==> src/rtl/spi_reg_pkg.sv <==
// Shared types and bit positions for the SPI command decoder / register bank.
package spi_reg_pkg;

   typedef enum logic [1:0] {
      IDLE = 2'd0,
      CMD  = 2'd1,
      WR   = 2'd2,
      RD   = 2'd3
   } state_t;

   localparam int STAT_OK_BIT = 0;

   // Read/write flag sits in the MSB of the command word.
   function automatic int rw_bit(input int bit_width);
      return bit_width - 1;
   endfunction

   function automatic int stat_err_bit(input int bit_width);
      return bit_width - 1;
   endfunction

   function automatic logic in_range(input int addr, input int reg_num);
      return (addr < reg_num);
   endfunction

endpackage

==> src/rtl/spi_reg_bridge_if.sv <==
// Word-level handshake between the SPI slave receiver and the register bridge.
interface spi_reg_bridge_if #(
   parameter int BIT_WIDTH = 8
);
   logic                 nss;
   logic                 done;
   logic [BIT_WIDTH-1:0] rdata;
   logic [BIT_WIDTH-1:0] wdata;

   modport slave (input nss, input done, input rdata, output wdata);
   modport master (output nss, output done, output rdata, input wdata);
endinterface

==> src/rtl/spi_reg_file.sv <==
// Register bank: reg 0 is a read-only ID, out-of-range reads return zero and
// illegal writes are dropped; bad-access flags are reported combinationally.
module spi_reg_file
   import spi_reg_pkg::*;
#(
   parameter int                   BIT_WIDTH = 8,
   parameter int                   REG_NUM   = 16,
   parameter logic [BIT_WIDTH-1:0] DEV_ID    = 8'h5A
) (
   input  logic                         clk,
   input  logic                         rst_n,
   input  logic                         we_i,
   input  logic [BIT_WIDTH-2:0]         waddr_i,
   input  logic [BIT_WIDTH-1:0]         wdata_i,
   input  logic [BIT_WIDTH-2:0]         raddr_i,
   output logic [BIT_WIDTH-1:0]         rdata_o,
   output logic                         wr_bad_o,
   output logic                         rd_bad_o,
   output logic [REG_NUM*BIT_WIDTH-1:0] reg_q_o
);
   localparam int AW = BIT_WIDTH - 1;

   logic [BIT_WIDTH-1:0] regs_q [1:REG_NUM-1];
   logic                 wr_ok_s;

   assign wr_bad_o = (waddr_i == {AW{1'b0}}) || !in_range(int'(waddr_i), REG_NUM);
   assign rd_bad_o = !in_range(int'(raddr_i), REG_NUM);
   assign wr_ok_s  = we_i && !wr_bad_o;

   // writable registers 1..REG_NUM-1
   always_ff @(posedge clk or negedge rst_n) begin
      if (!rst_n) begin
         for (int i = 1; i < REG_NUM; i++) regs_q[i] <= {BIT_WIDTH{1'b0}};
      end else if (wr_ok_s) begin
         for (int i = 1; i < REG_NUM; i++) begin
            if (waddr_i == AW'(i)) regs_q[i] <= wdata_i;
         end
      end
   end

   // read mux; unmatched (out-of-range) addresses fall through to zero
   always_comb begin
      rdata_o = {BIT_WIDTH{1'b0}};
      if (raddr_i == {AW{1'b0}}) begin
         rdata_o = DEV_ID;
      end else begin
         for (int i = 1; i < REG_NUM; i++) begin
            if (raddr_i == AW'(i)) rdata_o = regs_q[i];
         end
      end
   end

   // flattened export of the bank
   always_comb begin
      reg_q_o = {(REG_NUM*BIT_WIDTH){1'b0}};
      reg_q_o[0 +: BIT_WIDTH] = DEV_ID;
      for (int i = 1; i < REG_NUM; i++) reg_q_o[i*BIT_WIDTH +: BIT_WIDTH] = regs_q[i];
   end

endmodule

==> src/rtl/spi_reg_bridge.sv <==
// Turns SPI frames (command word + data words) into auto-incrementing burst
// reads/writes of the register bank and supplies the next MISO word.
module spi_reg_bridge
   import spi_reg_pkg::*;
#(
   parameter int                   BIT_WIDTH = 8,
   parameter int                   REG_NUM   = 16,
   parameter logic [BIT_WIDTH-1:0] DEV_ID    = 8'h5A
) (
   input  logic                         clk,
   input  logic                         rst_n,
   spi_reg_bridge_if.slave              bus,
   output logic [REG_NUM*BIT_WIDTH-1:0] reg_q,
   output logic                         wr_stb,
   output logic [BIT_WIDTH-2:0]         wr_addr,
   output logic                         err
);
   localparam int AW           = BIT_WIDTH - 1;
   localparam int RW_BIT       = rw_bit(BIT_WIDTH);
   localparam int STAT_ERR_BIT = stat_err_bit(BIT_WIDTH);

   state_t               state_q, state_d;
   logic                 nss_s1_q, nss_s2_q, nss_prev_q;
   logic [AW-1:0]        ptr_q, ptr_d;
   logic                 sticky_q, sticky_d;
   logic [BIT_WIDTH-1:0] wdata_q, wdata_d;
   logic                 wr_stb_q, wr_stb_d;
   logic [AW-1:0]        wr_addr_q, wr_addr_d;
   logic                 err_q, err_d;

   logic                 nss_fall_s;
   logic                 we_s;
   logic [AW-1:0]        raddr_s;
   logic [AW-1:0]        cmd_addr_s;
   logic [BIT_WIDTH-1:0] rd_data_s;
   logic                 wr_bad_s, rd_bad_s;

   function automatic logic [BIT_WIDTH-1:0] status_word(input logic sticky);
      logic [BIT_WIDTH-1:0] w;
      w               = {BIT_WIDTH{1'b0}};
      w[STAT_OK_BIT]  = 1'b1;
      w[STAT_ERR_BIT] = sticky;
      return w;
   endfunction

   function automatic logic [AW-1:0] ptr_inc(input logic [AW-1:0] p);
      return (p == AW'(REG_NUM - 1)) ? {AW{1'b0}} : p + AW'(1);
   endfunction

   assign nss_fall_s = nss_prev_q && !nss_s2_q;
   assign cmd_addr_s = bus.rdata[AW-1:0];

   spi_reg_file #(
      .BIT_WIDTH (BIT_WIDTH),
      .REG_NUM   (REG_NUM),
      .DEV_ID    (DEV_ID)
   ) u_file (
      .clk      (clk),
      .rst_n    (rst_n),
      .we_i     (we_s),
      .waddr_i  (ptr_q),
      .wdata_i  (bus.rdata),
      .raddr_i  (raddr_s),
      .rdata_o  (rd_data_s),
      .wr_bad_o (wr_bad_s),
      .rd_bad_o (rd_bad_s),
      .reg_q_o  (reg_q)
   );

   // synchroniser, FSM state and all registered outputs
   always_ff @(posedge clk or negedge rst_n) begin
      if (!rst_n) begin
         nss_s1_q   <= 1'b1;
         nss_s2_q   <= 1'b1;
         nss_prev_q <= 1'b1;
         state_q    <= IDLE;
         ptr_q      <= {AW{1'b0}};
         sticky_q   <= 1'b0;
         wdata_q    <= status_word(1'b0);
         wr_stb_q   <= 1'b0;
         wr_addr_q  <= {AW{1'b0}};
         err_q      <= 1'b0;
      end else begin
         nss_s1_q   <= bus.nss;
         nss_s2_q   <= nss_s1_q;
         nss_prev_q <= nss_s2_q;
         state_q    <= state_d;
         ptr_q      <= ptr_d;
         sticky_q   <= sticky_d;
         wdata_q    <= wdata_d;
         wr_stb_q   <= wr_stb_d;
         wr_addr_q  <= wr_addr_d;
         err_q      <= err_d;
      end
   end

   // next-state, pointer and status decode
   always_comb begin
      state_d   = state_q;
      ptr_d     = ptr_q;
      sticky_d  = sticky_q;
      wdata_d   = wdata_q;
      wr_stb_d  = 1'b0;
      wr_addr_d = wr_addr_q;
      err_d     = 1'b0;
      we_s      = 1'b0;
      raddr_s   = ptr_q;

      case (state_q)
         IDLE: begin
            if (nss_fall_s) state_d = CMD;
            else            state_d = IDLE;
         end
         CMD: begin
            if (bus.done) begin
               ptr_d    = cmd_addr_s;
               sticky_d = 1'b0;
               if (bus.rdata[RW_BIT]) begin
                  raddr_s = cmd_addr_s;
                  wdata_d = rd_data_s;
                  ptr_d   = ptr_inc(cmd_addr_s);
                  state_d = RD;
                  if (rd_bad_s) begin
                     err_d    = 1'b1;
                     sticky_d = 1'b1;
                  end else begin
                     err_d = 1'b0;
                  end
               end else begin
                  state_d = WR;
               end
            end else begin
               state_d = CMD;
            end
         end
         WR: begin
            if (bus.done) begin
               we_s  = 1'b1;
               ptr_d = ptr_inc(ptr_q);
               if (wr_bad_s) begin
                  err_d    = 1'b1;
                  sticky_d = 1'b1;
               end else begin
                  wr_stb_d  = 1'b1;
                  wr_addr_d = ptr_q;
               end
            end else begin
               state_d = WR;
            end
         end
         RD: begin
            if (bus.done) begin
               wdata_d = rd_data_s;
               ptr_d   = ptr_inc(ptr_q);
               if (rd_bad_s) begin
                  err_d    = 1'b1;
                  sticky_d = 1'b1;
               end else begin
                  err_d = 1'b0;
               end
            end else begin
               state_d = RD;
            end
         end
         default: state_d = IDLE;
      endcase

      // a word completing together with NSS release is still serviced above
      if (nss_s2_q) state_d = IDLE;
      else          state_d = state_d;

      if (state_d != RD) wdata_d = status_word(sticky_d);
      else               wdata_d = wdata_d;
   end

   assign bus.wdata = wdata_q;
   assign wr_stb    = wr_stb_q;
   assign wr_addr   = wr_addr_q;
   assign err       = err_q;

endmodule

==> src/flat_wrapper.sv <==
// flat-port wrapper written by rule: the top's interface ports become plain ports
module spi_reg_bridge_flat import spi_reg_pkg::*;
#(
   parameter int                   BIT_WIDTH = 8,
   parameter int                   REG_NUM   = 16,
   parameter logic [BIT_WIDTH-1:0] DEV_ID    = 8'h5A
)
  (clk, rst_n, reg_q, wr_stb, wr_addr, err, bus_nss, bus_done, bus_rdata, bus_wdata);
  spi_reg_bridge_if #(.BIT_WIDTH(BIT_WIDTH)) bus_i ();
  input  logic clk;
  input  logic rst_n;
  output logic [REG_NUM*BIT_WIDTH-1:0] reg_q;
  output logic wr_stb;
  output logic [BIT_WIDTH-2:0] wr_addr;
  output logic err;
  input wire logic [$bits(bus_i.nss)-1:0] bus_nss;
  input wire logic [$bits(bus_i.done)-1:0] bus_done;
  input wire logic [$bits(bus_i.rdata)-1:0] bus_rdata;
  output wire logic [$bits(bus_i.wdata)-1:0] bus_wdata;
  assign bus_i.nss = bus_nss;
  assign bus_i.done = bus_done;
  assign bus_i.rdata = bus_rdata;
  assign bus_wdata = bus_i.wdata;
  spi_reg_bridge #(.BIT_WIDTH(BIT_WIDTH), .REG_NUM(REG_NUM), .DEV_ID(DEV_ID)) u_core (.clk(clk), .rst_n(rst_n), .bus(bus_i), .reg_q(reg_q), .wr_stb(wr_stb), .wr_addr(wr_addr), .err(err));
endmodule
==> config.mk <==
export PLATFORM = ihp-sg13g2
export DESIGN_NAME = spi_reg_bridge_flat
export DESIGN_NICKNAME = d
export VERILOG_FILES = /design/src/rtl/spi_reg_pkg.sv /design/src/rtl/spi_reg_bridge_if.sv /design/src/rtl/spi_reg_file.sv /design/src/rtl/spi_reg_bridge.sv /design/src/flat_wrapper.sv
export SDC_FILE = /design/constraint.sdc
export NUM_CORES = 1
export LEC_CHECK = 0
export BUFFER_PORTS_ARGS = -buffer_cell sg13g2_buf_4
export CAP_MARGIN = 0
export CORE_MARGIN = 20
export CORE_UTILIZATION = 35
export CTS_BUF_LIST = sg13g2_buf_16
export DETAILED_ROUTE_END_ITERATION = 8
export SLEW_MARGIN = 20
export SYNTH_ARGS = -nofsm -noshare
export SYNTH_HDL_FRONTEND = slang
export SYNTH_SLANG_ARGS = --single-unit
==> constraint.sdc <==
create_clock -name clk -period 2 [get_ports clk]
set_input_delay 0.4 -clock clk [delete_from_list [all_inputs] [get_ports clk]]
set_output_delay 0.4 -clock clk [all_outputs]
set_load 0.005 [all_outputs]
# == Word-level counts from Yosys, hierarchy flattened ==
# Cells that the tools add are included.
# classes
n_addsub,2
n_mul,0
div_mod_pow,0
magnitude_cmp,2
eq_ne,40
shifts,0
n_mux,55
n_bitwise,1
reduce_logical,30
# op_table
op,n
$mux 8,20
$eq 7x4->1 const B,17
$eq 7x3->1 const B,8
$mux 7,8
$reduce_and 2->1,15
$eq 7x2->1 const B,4
$mux 1,18
$pmux 8 s2,1
$add 7x1->7 const B,2
$eq 7x1->1 const B,2
$logic_not 7->1,2
$lt 7x5->1 const B,2
$pmux 7 s2,1
$ne 3x2->1 const B,3
$mux 2,4
$pmux 2 s4,1
$pmux 1 s3,2
$reduce_and 3->1,2
$eq 2x2->1 const B,2
$ne 2x2->1 const B,2
$reduce_and 4->1,1
$logic_not 1->1,3
$reduce_bool 3->1,1
$eq 2x1->1 const B,1
other kinds (7),8
# totals
reg_bits,150
latchBits,0
ram_bits,0
romBits,0
inputBits,12
output_inout_bits,145
word_cells,155
memories,0

# == Depth between registers and ports, before layout ==
# Gate-level depths: netlist of run 1.
# depth
ltp_word,24
mapped_depth,11
ltp_nobuf,7

# == By module ==
# Synthesis of run 1 repeated with hierarchy kept, for this count alone.
# unflattened
cells_unflattened,693
area_unflattened_um2,13926.0
# modules_own_cells
module,n_inst,cells_each,area_each_um2,seq_area_each_um2
spi_reg_file,1,530,11059.7,5878.7
spi_reg_bridge,1,163,2866.3,1469.7

# == Least setup slack after synthesis of run 1 ==
# OpenSTA, ideal clock, no wires.
# synth_path
kind,input -> register
start,in bus_rdata[7]
end,"reg u_core.wdata_q[4], in the netlist u_core.bus.wdata[4]"
setup_time_ns,0.126
arrival_time_ns,1.405
required_ns,1.874
path_slack_ns,0.470
cell_stages,11
path_buffers,4
path_cell_list,buf_4 -> and2_1 -> buf_4 -> and4_1 -> buf_2 -> a22oi_1 -> buf_1 -> nand2b_1 -> nand4_1 -> nor4_1 -> o21ai_1
# synth_via
elab_chain_len,24
elab_cells_between_ends,50
# synth_rtl
element,line,source
from (decl),flat_wrapper.sv:18,input wire logic [$bits(bus_i.rdata)-1:0] bus_rdata;
$mux 7,spi_reg_bridge.sv:118,if (bus.rdata[RW_BIT]) begin
$mux 7,spi_reg_bridge.sv:115,if (bus.done) begin
$mux 7,spi_reg_bridge.sv:109,case (state_q)
$eq 7x1->1,spi_reg_file.sv:48,if (raddr_i == AW'(i)) rdata_o = regs_q[i];
$mux 8 (15 in series),spi_reg_file.sv:48,
$mux 8,spi_reg_file.sv:44,if (raddr_i == {AW{1'b0}}) begin
$mux 8,spi_reg_bridge.sv:118,
$mux 8,spi_reg_bridge.sv:115,
$pmux 8 s2,spi_reg_bridge.sv:109,
$mux 8,spi_reg_bridge.sv:172,if (state_d != RD) wdata_d = status_word(sticky_d);
to (signal assigned),spi_reg_bridge.sv:79,wdata_q <= status_word(1'b0);
to (signal assigned),spi_reg_bridge.sv:90,wdata_q <= wdata_d;
to (decl),spi_reg_bridge.sv:26,"logic [BIT_WIDTH-1:0] wdata_q, wdata_d;"
# Several ways; a longest one is shown, not always the timed one. The select of a mux whose other input is x is not followed.
# A chain may end at the register's enable or synchronous reset.

# == Worst setup path in the final report of run 1 ==
# layout_path
start,reg u_core.ptr_q[5]
end,"reg u_core.u_file.regs_q, in the netlist u_core.u_file.reg_q_o[48]"
# layout_via
elab_chain_len,6
elab_cells_between_ends,8
# layout_rtl
element,line,source
from (decl),spi_reg_bridge.sv:24,"logic [AW-1:0] ptr_q, ptr_d;"
from (signal assigned),spi_reg_bridge.sv:77,ptr_q <= {AW{1'b0}};
from (signal assigned),spi_reg_bridge.sv:88,ptr_q <= ptr_d;
$lt 7x5->1,spi_reg_pkg.sv:23,return (addr < reg_num);
$logic_not 1->1,spi_reg_file.sv:26,"assign wr_bad_o = (waddr_i == {AW{1'b0}}) || !in_range(int'(waddr_i), REG_NUM);"
$logic_or 1x1->1,spi_reg_file.sv:26,
$logic_not 1->1,spi_reg_file.sv:28,assign wr_ok_s = we_i && !wr_bad_o;
$logic_and 1x1->1,spi_reg_file.sv:28,
$reduce_and 2->1 (no source line) *,n/a,
"to (signal, indexed assignment)",spi_reg_file.sv:36,if (waddr_i == AW'(i)) regs_q[i] <= wdata_i;
to (decl),spi_reg_file.sv:23,logic [BIT_WIDTH-1:0] regs_q [1:REG_NUM-1];
# Every way passes the cells marked *; elsewhere a longest branch is shown, timed or not.

==> results of run 1 <==
## kinds of logic after synthesis
group / synth area share
DFF: 0.524
and+or+nand+nor: 0.163
other: 0.00103
xor gates and xnor gates: 0.00517
muxes: 0.162
buffers and inverters: 0.0595
AOI/OAI and AO/OA: 0.0863
## Yosys cell counts, types with 4 or more instances
cell      instances  area (um^2)
or2_1             5         45.4
xnor2_1           4         58.1
nand2_1          35          254
nand3_1          23          209
inv_1            21          114
nand4_1          16          174
and3_1            5         63.5
buf_2            28          254
a22oi_1          45          488
dfrbpq_1        150         7350
and2_1            9         81.6
mux2_1          125         2270
a21oi_1          14          127
nor4_1           13          142
buf_1            33          240
buf_4             7          102
nor2b_1          32          290
o21ai_1          42          381
nand2b_1         55          499
nor3_1            7         63.5
nor2_1           28          203
a221oi_1         10          145
## cells in the final DEF, fill, tap and decap left out, types with 4 or more instances in the layout
cell and instances:
buf_4 150, dfrbpq_1 150, mux2_1 125, buf_1 102
nand2b_1 55, buf_16 49, a22oi_1 45, o21ai_1 42
nand2_1 35, nor2b_1 32, inv_1 31, nor2_1 28
nand3_1 23, nand4_1 16, a21oi_1 14, buf_2 14
nor4_1 13, a221oi_1 10, and2_1 9, nor3_1 7
and3_1 5, or2_1 5, xnor2_1 4, tielo 4
tiehi 4
## power by group
part           switching, W  internal, W
sequential         0.000110      0.00425
clock               0.00127      0.00356
combinational      0.000363     0.000271
## final timing paths
kind / start / to / slack, ns / depth (start not counted)
setup / recovery: u_core.ptr_q[5] / u_core.u_file.reg_q_o[48] / 0.09 / 8
hold / removal: u_core.nss_s1_q / u_core.nss_s2_q / 0.19 / 0
setup reg to reg: u_core.ptr_q[5] / u_core.u_file.reg_q_o[48] / 0.09 / 8
hold reg to reg: u_core.nss_s1_q / u_core.nss_s2_q / 0.19 / 0
max in group asynchronous: rst_n / u_core.err / 1.12 / 3
min in group asynchronous: rst_n / u_core.u_file.reg_q_o[88] / 0.46 / 2
## routing by layer
layer	vias up	part of all wire
Metal1	3236	-
Metal2	3205	0.46
Metal3	285	0.48
Metal4	7	0.054
Metal5	-	0.0026
## state kept, by name, indices dropped and copies added, names as in the netlist
register	flops
u_core.bus.wdata	8
u_core.err	1
u_core.nss_prev_q	1
u_core.nss_s1_q	1
u_core.nss_s2_q	1
u_core.ptr_q	7
u_core.state_q	2
u_core.sticky_q	1
u_core.u_file.reg_q_o	120
u_core.wr_addr	7
u_core.wr_stb	1
## per-stage QoR
| stage | instance area (um^2) | hold slack, ns |
|---|---|---|
| 3_3_place_gp | 16400 | 0.186 |
| 2_1_floorplan | 14100 | 0.184 |
| 5_1_grt | 18700 | 0.201 |
| 6_report | 18700 | 0.194 |
| 4_1_cts | 18700 | 0.197 |
| 3_5_place_dp | 16400 | 0.191 |
## layout make-up
| class | instances | area (um^2) |
|---|---|---|
| clock buffer | 49 | 2220 |
| clock inverter | 10 | 54.4 |
| fill | 2231 | 20500 |
| inverter | 25 | 147 |
| multi-input combinational | 492 | 5830 |
| sequential | 150 | 7350 |
| tie | 8 | 58.1 |
| timing repair buffer | 266 | 3040 |
==> results.env, run 1 <==
ANTENNA_FOUND_INITIAL=0
SLOWEST_DELAY_NS=0.31
DETAIL_ROUTE.VIAS_PER_CELL=6.73
SYNTHCELLS=740
FIN_CRIT_SH=0.955
SYNTH-SEQ-CELLS=150
DRT-METAL2-WL_MM=18.6
SETUP-VIOLATIONS-FINAL=0
GRT_SETUP_UNREPAIRED='no'
POST_CTS.RESIZED_INSTANCES=0
DR_WL_METAL4_MM=2.19
DRT_FIRST_ITER_VIOLATIONS=456
CTS_SETUP_BUFFERS=0
ROUTE.METAL3.WL_MM=19.6
DIE_SPAN_IN_Y_UM=240
GRT_START_MAX_NET_PINS=17
GLOBALROUTEMETAL3UTIL=0.159
EFFECTIVE_UTILIZATION_AT_FLOORPLAN=0.357
MAX_CAP_VIOL_COUNT=0
DIE_AREA_MM2=0.0577
SETUP_WS_NS=0.0908
CLK_PIN_SLEW_NS=0.02
SETUP.WORST_PATH.START_CLASS='register'
IR_DROP_WORST_VDD_mV=11.3
CTS-HOLD-FIX-BUFFERS=0
GP_ROUTABILITY_CONGESTION=0.555
SYN-CELL-AREA_MM2=0.0140
P_PER_AREA_mW_PER_MM2=525
PINS_OVER_THEIR_FANOUT_LIMIT=1
SLEW_HEADROOM=0.849
GROUTE.LAYER.METAL4.USAGE=0.00286
MAX_FREQ_MHz=524
CORE-AREA_MM2=0.0392
FINAL_LAYOUT_SIZE_SUFFIX_GT1_FRAC=0.230
GRT.TOTAL_USAGE=0.0922
FP.DIEW_UM=240
DRC=0
ROUTEDWLPERCELL_UM=40.5
YOSYS_WARNINGS=1
WORSTPATHCELLLIST='or3_1, nor4_2, nand2_2, inv_2, nand2_1, nor2_1, buf_1, mux2_1'
NNETSFINAL=1004
SYN2LAYOUT_AREA_GROWTH_PCT=33.3
CRIT_PATH_CAPTURE_TYPE='register'
AVGSYNTHCELLAREA_UM2=19.0
INSERTION_DELAY_NS=0.29
SLOWEST_STAGE_CELL_ON_THE_CRITICAL_PATH='nor2_1'
CELLLEAKAGEPOWER_nW=1440
CLOCK_SINK_COUNT=150
SYNTH_TOP_FLOP_CELL='dfrbpq_1'
NUM_PORTS=157
FIN_TOTAL_PWR_W=0.00982
GRT_UTIL_METAL2=0.212
CRITICAL_PATH_PEAK_FANOUT=6
WORST_PATH_DOMINANT_CELL_FAMILY='simple AND/OR/NAND/NOR gates'
SEQ_AREA_FRAC_SYNTH=0.524
GRT_PASS1_WL_MM=58.2
VIAS_AFTER_DETAILED_ROUTING=6733
WORSTHOLDPATHTYPE='register to register'
TOTALWIRELENGTH_MM=40.5
CTS_INSERTED_BUFFERS=49
PLACED_CELLS=941
CTSHTREEMAXLEVEL=5
CTS.PATH.MAX_BUFFERS=3
CP_DATA_ARRIVAL_TIME_NS=2.07
OUTCOME='complete, but fails checks'
HOLD_VIO_CNT_FINAL=0
TRITONCTS='done'
NUMPORTBUFFERS=148
NUMBER_OF_ANTENNA_DIODES=0
CLOCK-ROOT-BUFFER='buf_16'
FIRST_GLOBAL_VIAS=6829
FIN_UTIL=0.477
FLOORPLAN.ROWS=52
DRT_FIRST_PASS_ITERS=5
ANT_NETS=0
CRITICAL_PATH_REQUIRED_NS=2.17
TIGHTEST_SLEW_NS=0.379
PATH_BUF_INV=2
SETUP_TOTAL_NEGATIVE_SLACK_NS=0
POST_LAYOUT_NONFILLER_INSTANCES=1000
LAYOUT_MIN_CYCLE_TIME_NS=1.91
CRITPATHKIND='register to register'
DPL.HPWL_MM=32.2
TAP-CELL-COUNT=0
TIMING.FINAL.MAX_SLEW_VIOLATIONS=0
OVERALL_OVERFLOW_REMAINING_AFTER_GLOBAL_ROUTE=0
PRE_CTS_WS_NS=0.147
CLOCK_SKEW_NS=0.00544
FAILED_CHECKS='max-fanout violations'
YOSYS.CELL_TYPES.COUNT=39
GRT-BUSIEST-LAYER='Metal2'
No activity file was read; power rests on OpenSTA's default activity.
==> run 2, diff against run 1 <==
Settings changed: CORE_UTILIZATION 35 to 40, GPL_ROUTABILITY_DRIVEN from default to 0.
Clock period 2 ns to 1.9 ns, I/O delays scaled along.
==> results.env, run 2 (synthesis gave the netlist of run 1 again) <==
CRITICAL_PATH_REQUIRED_NS=2.06
FIN_TOTAL_PWR_W=0.0104
CTS_INSERTED_BUFFERS=49
SYN2LAYOUT_AREA_GROWTH_PCT=34.7
TAP-CELL-COUNT=0
SLEW_HEADROOM=0.838
COMBINATIONAL_SHARE_OF_POWER=0.065
CELLLEAKAGEPOWER_nW=1100
LAYOUT_MIN_CYCLE_TIME_NS=1.74
FINAL_LAYOUT_SIZE_SUFFIX_GT1_FRAC=0.237
SETUP.WORST_PATH.START_CLASS='register'
FP.DIEW_UM=227
FIRST_GLOBAL_VIAS=6751
LARGEST_REGISTER_FF_COUNT=120
TIMING.FINAL.MAX_SLEW_VIOLATIONS=0
PLACED_CELLS=960
GRT_START_MAX_NET_PINS=17
SLOWEST_DELAY_NS=0.35
CTS_SETUP_BUFFERS=0
NUMPORTBUFFERS=148
CLOCK_SKEW_NS=0.00733
ANTENNA_FOUND_INITIAL=0
VIAS_AFTER_DETAILED_ROUTING=6596
TIMING.REG2REG.SETUP_SLACK_NS=0.16
SHARE_CLK_OF_TOTAL_POWER=0.493
CELL_INTERNAL_PWR_W=0.00851
SLOWEST_STAGE_CELL_ON_THE_CRITICAL_PATH='nor2_1'
DPL.HPWL_MM=30.8
POWER_SWITCHING_SHARE=0.178
DRT_FIRST_PASS_ITERS=4
WORSTHOLDPATHTYPE='register to register'
PATH_BUF_INV=2
OUTCOME='complete, but fails checks'
FIN_CRIT_SH=0.918
HOLD_VIO_CNT_FINAL=0
CRITPATHKIND='register to register'
CRIT_PATH_CAPTURE_TYPE='register'
DIE_SPAN_IN_Y_UM=227
GRT_SETUP_UNREPAIRED='no'
EFFECTIVE_UTILIZATION_AT_FLOORPLAN=0.414
R2R_END='u_core.bus.wdata[6]'
WHS_PATH_DEPTH=0
PLACEDINSTANCEAREA_MM2=0.0166
CP_DATA_ARRIVAL_TIME_NS=1.90
CTS-HOLD-FIX-BUFFERS=0
CLK_PIN_SLEW_NS=0.02
TRITONCTS='done'
POST_CTS.RESIZED_INSTANCES=0
POST_LAYOUT_NONFILLER_INSTANCES=1019
TIGHTEST_SLEW_NS=0.407
WORSTHOLDENDPOINT='u_core.nss_s2_q'
TOTALWIRELENGTH_MM=39.0
WORST_HOLD_SLACK_NS=0.194
CLOCK-ROOT-BUFFER='buf_16'
POWER.NET_SWITCHING_W=0.00184
FINAL-SEQ-AREA_MM2=0.00735
MAX_FREQ_MHz=574
MAX_CAP_VIOL_COUNT=0
MULTIINPUTGATEAREA_MM2=0.00583
WORSTPATHCELLLIST='or3_1, nor2_1, a22oi_1, buf_2, inv_2, a221oi_1, and4_1, o21ai_1'
WORST_PATH_DOMINANT_CELL_FAMILY='simple AND/OR/NAND/NOR gates'
CTS.PATH.MAX_BUFFERS=3
IR_DROP_WORST_VDD_mV=12.6
SETUP-VIOLATIONS-FINAL=0
NNETSFINAL=1023
FILLERINSTANCES=1776
ROUTE.METAL3.WL_MM=18.9
MOSTFREQUENTLAYOUTCELL='buf_4'
CRITICAL_PATH_PEAK_FANOUT=8
CTSHTREEMAXLEVEL=5
FAILED_CHECKS='max-fanout violations'
INSERTION_DELAY_NS=0.29
FLOORPLAN.ROWS=48
NUMBER_OF_ANTENNA_DIODES=0
R2R_START='u_core.ptr_q[5]'
MOST-COMMON-LAYOUT-CELLS='buf_4, dfrbpq_1, mux2_1'
NUM_PORTS=157
GRT_PASS1_WL_MM=55.4
CORE-AREA_MM2=0.0339
DRC=0
ANT_NETS=0
ROUTEDWLPERCELL_UM=38.3
DETAIL_ROUTE.VIAS_PER_CELL=6.47
DRT-METAL2-WL_MM=18.5
GRT.TOTAL_USAGE=0.0990
DR_WL_METAL4_MM=1.56
FIN_AREA_MM2=0.0189
WORST-R2R-CELL-COUNT=8
SETUP_TOTAL_NEGATIVE_SLACK_NS=0
CLOCK_SINK_COUNT=150
DIE_AREA_MM2=0.0517
OVERALL_OVERFLOW_REMAINING_AFTER_GLOBAL_ROUTE=0
PINS_OVER_THEIR_FANOUT_LIMIT=1
SEQ_POWER_SHARE=0.442
P_PER_AREA_mW_PER_MM2=548
DRT_FIRST_ITER_VIOLATIONS=430
TIMING.HOLD.WORST.START='u_core.nss_s1_q'
## run 2: changes by cell type in the layout (fill, tap and decap cells not counted), sizes merged
cell | previous run | this run
buf | 315 | 334
## run 2: through the flow
step                 util  worst slack, ns
floorplan               -            0.390
global placement    0.491           0.0378
detailed placement  0.491           0.0446
CTS                 0.558            0.184
global route        0.558           0.0409
finish              0.558            0.156
## run 2: per-layer routing
layer   vias up  track usage  share of wire
Metal2     3093        0.227           0.47
Metal1     3275            -              -
Metal5        -            0         0.0011
Metal4        2      0.00419          0.040
Metal3      226        0.171           0.49
## run 2: final cells by class
class,instances,share of cell area
Inverter,25,0.00778
Sequential cell,150,0.389
Clock buffer,49,0.118
Tie cell,8,0.00307
Clock inverter,10,0.00288
Timing Repair Buffer,285,0.171
Multi-Input combinational cell,492,0.309
## run 2: how the worst max path moves through the flow
stage                    startpoint                   to  slack (ns)  cells past startpoint
global route        u_core.ptr_q[0]  u_core.bus.wdata[5]        0.04                      8
finish              u_core.ptr_q[5]  u_core.bus.wdata[6]        0.16                      8
detailed placement     bus_rdata[7]  u_core.bus.wdata[0]        0.04                     10
global placement       bus_rdata[7]  u_core.bus.wdata[0]        0.04                     10
CTS                 u_core.ptr_q[0]  u_core.bus.wdata[5]        0.18                      8
floorplan              bus_rdata[7]  u_core.bus.wdata[4]        0.39                     11
## run 2: power groups by stage
stage          clock network, W  registers [W]  logic, W
2_1_floorplan                 0        0.00456  0.000383
3_3_place_gp                  0        0.00461  0.000666
3_5_place_dp                  0        0.00460  0.000669
4_1_cts                 0.00510        0.00458  0.000671
5_1_grt                 0.00525        0.00459  0.000734
6_report                0.00510        0.00458  0.000675
==> run 3, diff against run 2 <==
--- a/config.mk
+++ b/config.mk
@@ -14,2 +14,3 @@
 export GPL_ROUTABILITY_DRIVEN = 0
+export SKIP_CTS_REPAIR_TIMING = 1
 export SLEW_MARGIN = 20
==> constraint.sdc (replaced) <==
create_clock -name clk -period 1.9 [get_ports clk]
set_input_delay 0.095 -clock clk [delete_from_list [all_inputs] [get_ports clk]]
set_output_delay 0.095 -clock clk [all_outputs]
set_load 0.005 [all_outputs]
==> results.env, run 3 (synthesis gave the netlist of run 1 again) <==
SETUP_WS_NS=0.162
CTS_INSERTED_BUFFERS=49
NNETSFINAL=1000
FP.DIEW_UM=227
DIE_SPAN_IN_Y_UM=227
DRT-METAL2-WL_MM=18.2
SYN2LAYOUT_AREA_GROWTH_PCT=33.2
CLOCK_SINK_COUNT=150
DIE_AREA_MM2=0.0517
PINS_OVER_THEIR_FANOUT_LIMIT=1
SETUP-VIOLATIONS-FINAL=0
WORST-R2R-CELL-COUNT=8
NUM_PORTS=157
MAX_FREQ_MHz=575
TIMING.FINAL.MAX_SLEW_VIOLATIONS=0
R2R_START='u_core.ptr_q[1]'
P_PER_AREA_mW_PER_MM2=554
R2R_END='u_core.bus.wdata[4]'
GRT_START_MAX_NET_PINS=17
ANT_NETS=0
CTS.PATH.MAX_BUFFERS=3
TOTALWIRELENGTH_MM=39.5
DETAIL_ROUTE.VIAS_PER_CELL=6.75
CRIT_END='u_core.bus.wdata[4]'
MOSTFREQUENTLAYOUTCELL='dfrbpq_1'
CRITICAL_PATH_REQUIRED_NS=2.07
DRT_FIRST_ITER_VIOLATIONS=508
CORE-AREA_MM2=0.0339
FINAL_LAYOUT_SIZE_SUFFIX_GT1_FRAC=0.232
LAYOUT_MIN_CYCLE_TIME_NS=1.74
GRT_PASS1_WL_MM=56.7
WORSTHOLDPATHTYPE='primary input to register'
SETUP.WORST_PATH.START_CLASS='register'
SLOWEST_STAGE_CELL_ON_THE_CRITICAL_PATH='a22oi_1'
NUMPORTBUFFERS=148
FIN_AREA_MM2=0.0187
FIRST_GLOBAL_VIAS=6825
HOLD_VIO_CNT_FINAL=0
FILLERINSTANCES=1793
WORSTPATHCELLLIST='buf_1, nor2_1, and2_1, a22oi_1, nand2b_1, nand4_1, nor4_1, o21ai_1'
CRITPATHKIND='register to register'
DR_WL_METAL4_MM=1.80
OVERALL_OVERFLOW_REMAINING_AFTER_GLOBAL_ROUTE=0
ROUTEDWLPERCELL_UM=39.7
DRT_FIRST_PASS_ITERS=5
IR_DROP_WORST_VDD_mV=10.1
CLOCK_SKEW_NS=0.0285
DRC=0
SLEW_HEADROOM=0.853
ANTENNA_FOUND_INITIAL=0
PRE_CTS_WS_NS=0.178
MULTIINPUTGATEAREA_MM2=0.00583
NUMBER_OF_ANTENNA_DIODES=0
CLOCK-ROOT-BUFFER='buf_16'
CTSHTREEMAXLEVEL=5
CP_DATA_ARRIVAL_TIME_NS=1.91
TIGHTEST_SLEW_NS=0.369
SLOWEST_DELAY_NS=0.32
DPL.HPWL_MM=31.0
TRITONCTS='done'
FINAL-SEQ-AREA_MM2=0.00735
GRT.TOTAL_USAGE=0.101
OUTCOME='complete, but fails checks'
CRIT_PATH_CAPTURE_TYPE='register'
WHS_PATH_DEPTH=5
SETUP_TOTAL_NEGATIVE_SLACK_NS=0
CRITICAL_PATH_PEAK_FANOUT=8
PLACEDINSTANCEAREA_MM2=0.0164
FAILED_CHECKS='max-fanout violations'
LARGEST_REGISTER_FF_COUNT=120
EFFECTIVE_UTILIZATION_AT_FLOORPLAN=0.414
MOST-COMMON-LAYOUT-CELLS='dfrbpq_1, buf_4, mux2_1'
TIMING.REG2REG.SETUP_SLACK_NS=0.16
VIAS_AFTER_DETAILED_ROUTING=6726
GRT_SETUP_UNREPAIRED='no'
CELLLEAKAGEPOWER_nW=1110
STARTPOINT='u_core.ptr_q[1]'
FIN_CRIT_SH=0.915
CLK_PIN_SLEW_NS=0.02
FLOORPLAN.ROWS=48
INSERTION_DELAY_NS=0.30
TAP-CELL-COUNT=0
MAX_CAP_VIOL_COUNT=0
ROUTE.METAL3.WL_MM=19.3
[run 3: changes by cell type in the layout (fill, tap and decap cells not counted), sizes merged]
cell / previous run / this run
buf: 334 / 309
dlygate4sd3: 0 / 2
[run 3: routing by layer]
layer   share of wire  vias to the layer above  GRT usage
Metal1              -                     3235          -
Metal2           0.46                     3189      0.229
Metal3           0.49                      284      0.177
Metal4          0.045                       18    0.00145
Metal5         0.0054                        -    0.00108
[run 3: worst min-delay path by stage]
stage / end / slack [ns] / start
4_1_cts: u_core.nss_s1_q / -0.08 / bus_nss
6_report: u_core.ptr_q[1] / 0.15 / bus_rdata[1]
2_1_floorplan: u_core.nss_s1_q / 0.15 / bus_nss
3_3_place_gp: u_core.nss_s2_q / 0.19 / u_core.nss_s1_q
3_5_place_dp: u_core.nss_s2_q / 0.19 / u_core.nss_s1_q
5_1_grt: u_core.u_file.reg_q_o[38] / 0.15 / bus_rdata[6]
[run 3: where the power goes]
group,switching [W],internal (W)
Sequential,0.000109,0.00447
Combinational,0.000378,0.000287
Clock,0.00137,0.00375
[run 3: worst max-delay path, delay by kind of cell (launching register included)]
| family | cells | cell delay, ns |
|---|---|---|
| AO/OA/AOI/OAI | 2 | 0.41 |
| AND/OR/NAND/NOR | 5 | 0.79 |
| buffers and inverters | 1 | 0.15 |
| flip-flops | 1 | 0.27 |
[run 3: cell type report]
type,instances,area share
clock buffers,49,0.119
clock inverters,10,0.00291
inverters,25,0.00786
multi-input cells,492,0.312
flip-flops and latches,150,0.393
tie cells,8,0.00311
repair buffers,262,0.162
[run 3: stage by stage]
step	std cells	total power, W	hold slack (ns)	util
floorplan	746	0.00494	0.146	-
global placement	935	0.00526	0.190	0.484
detailed placement	935	0.00526	0.191	0.484
CTS	994	0.0104	-0.0756	0.551
global route	996	0.0106	0.146	0.552
finish	996	0.0104	0.154	0.552
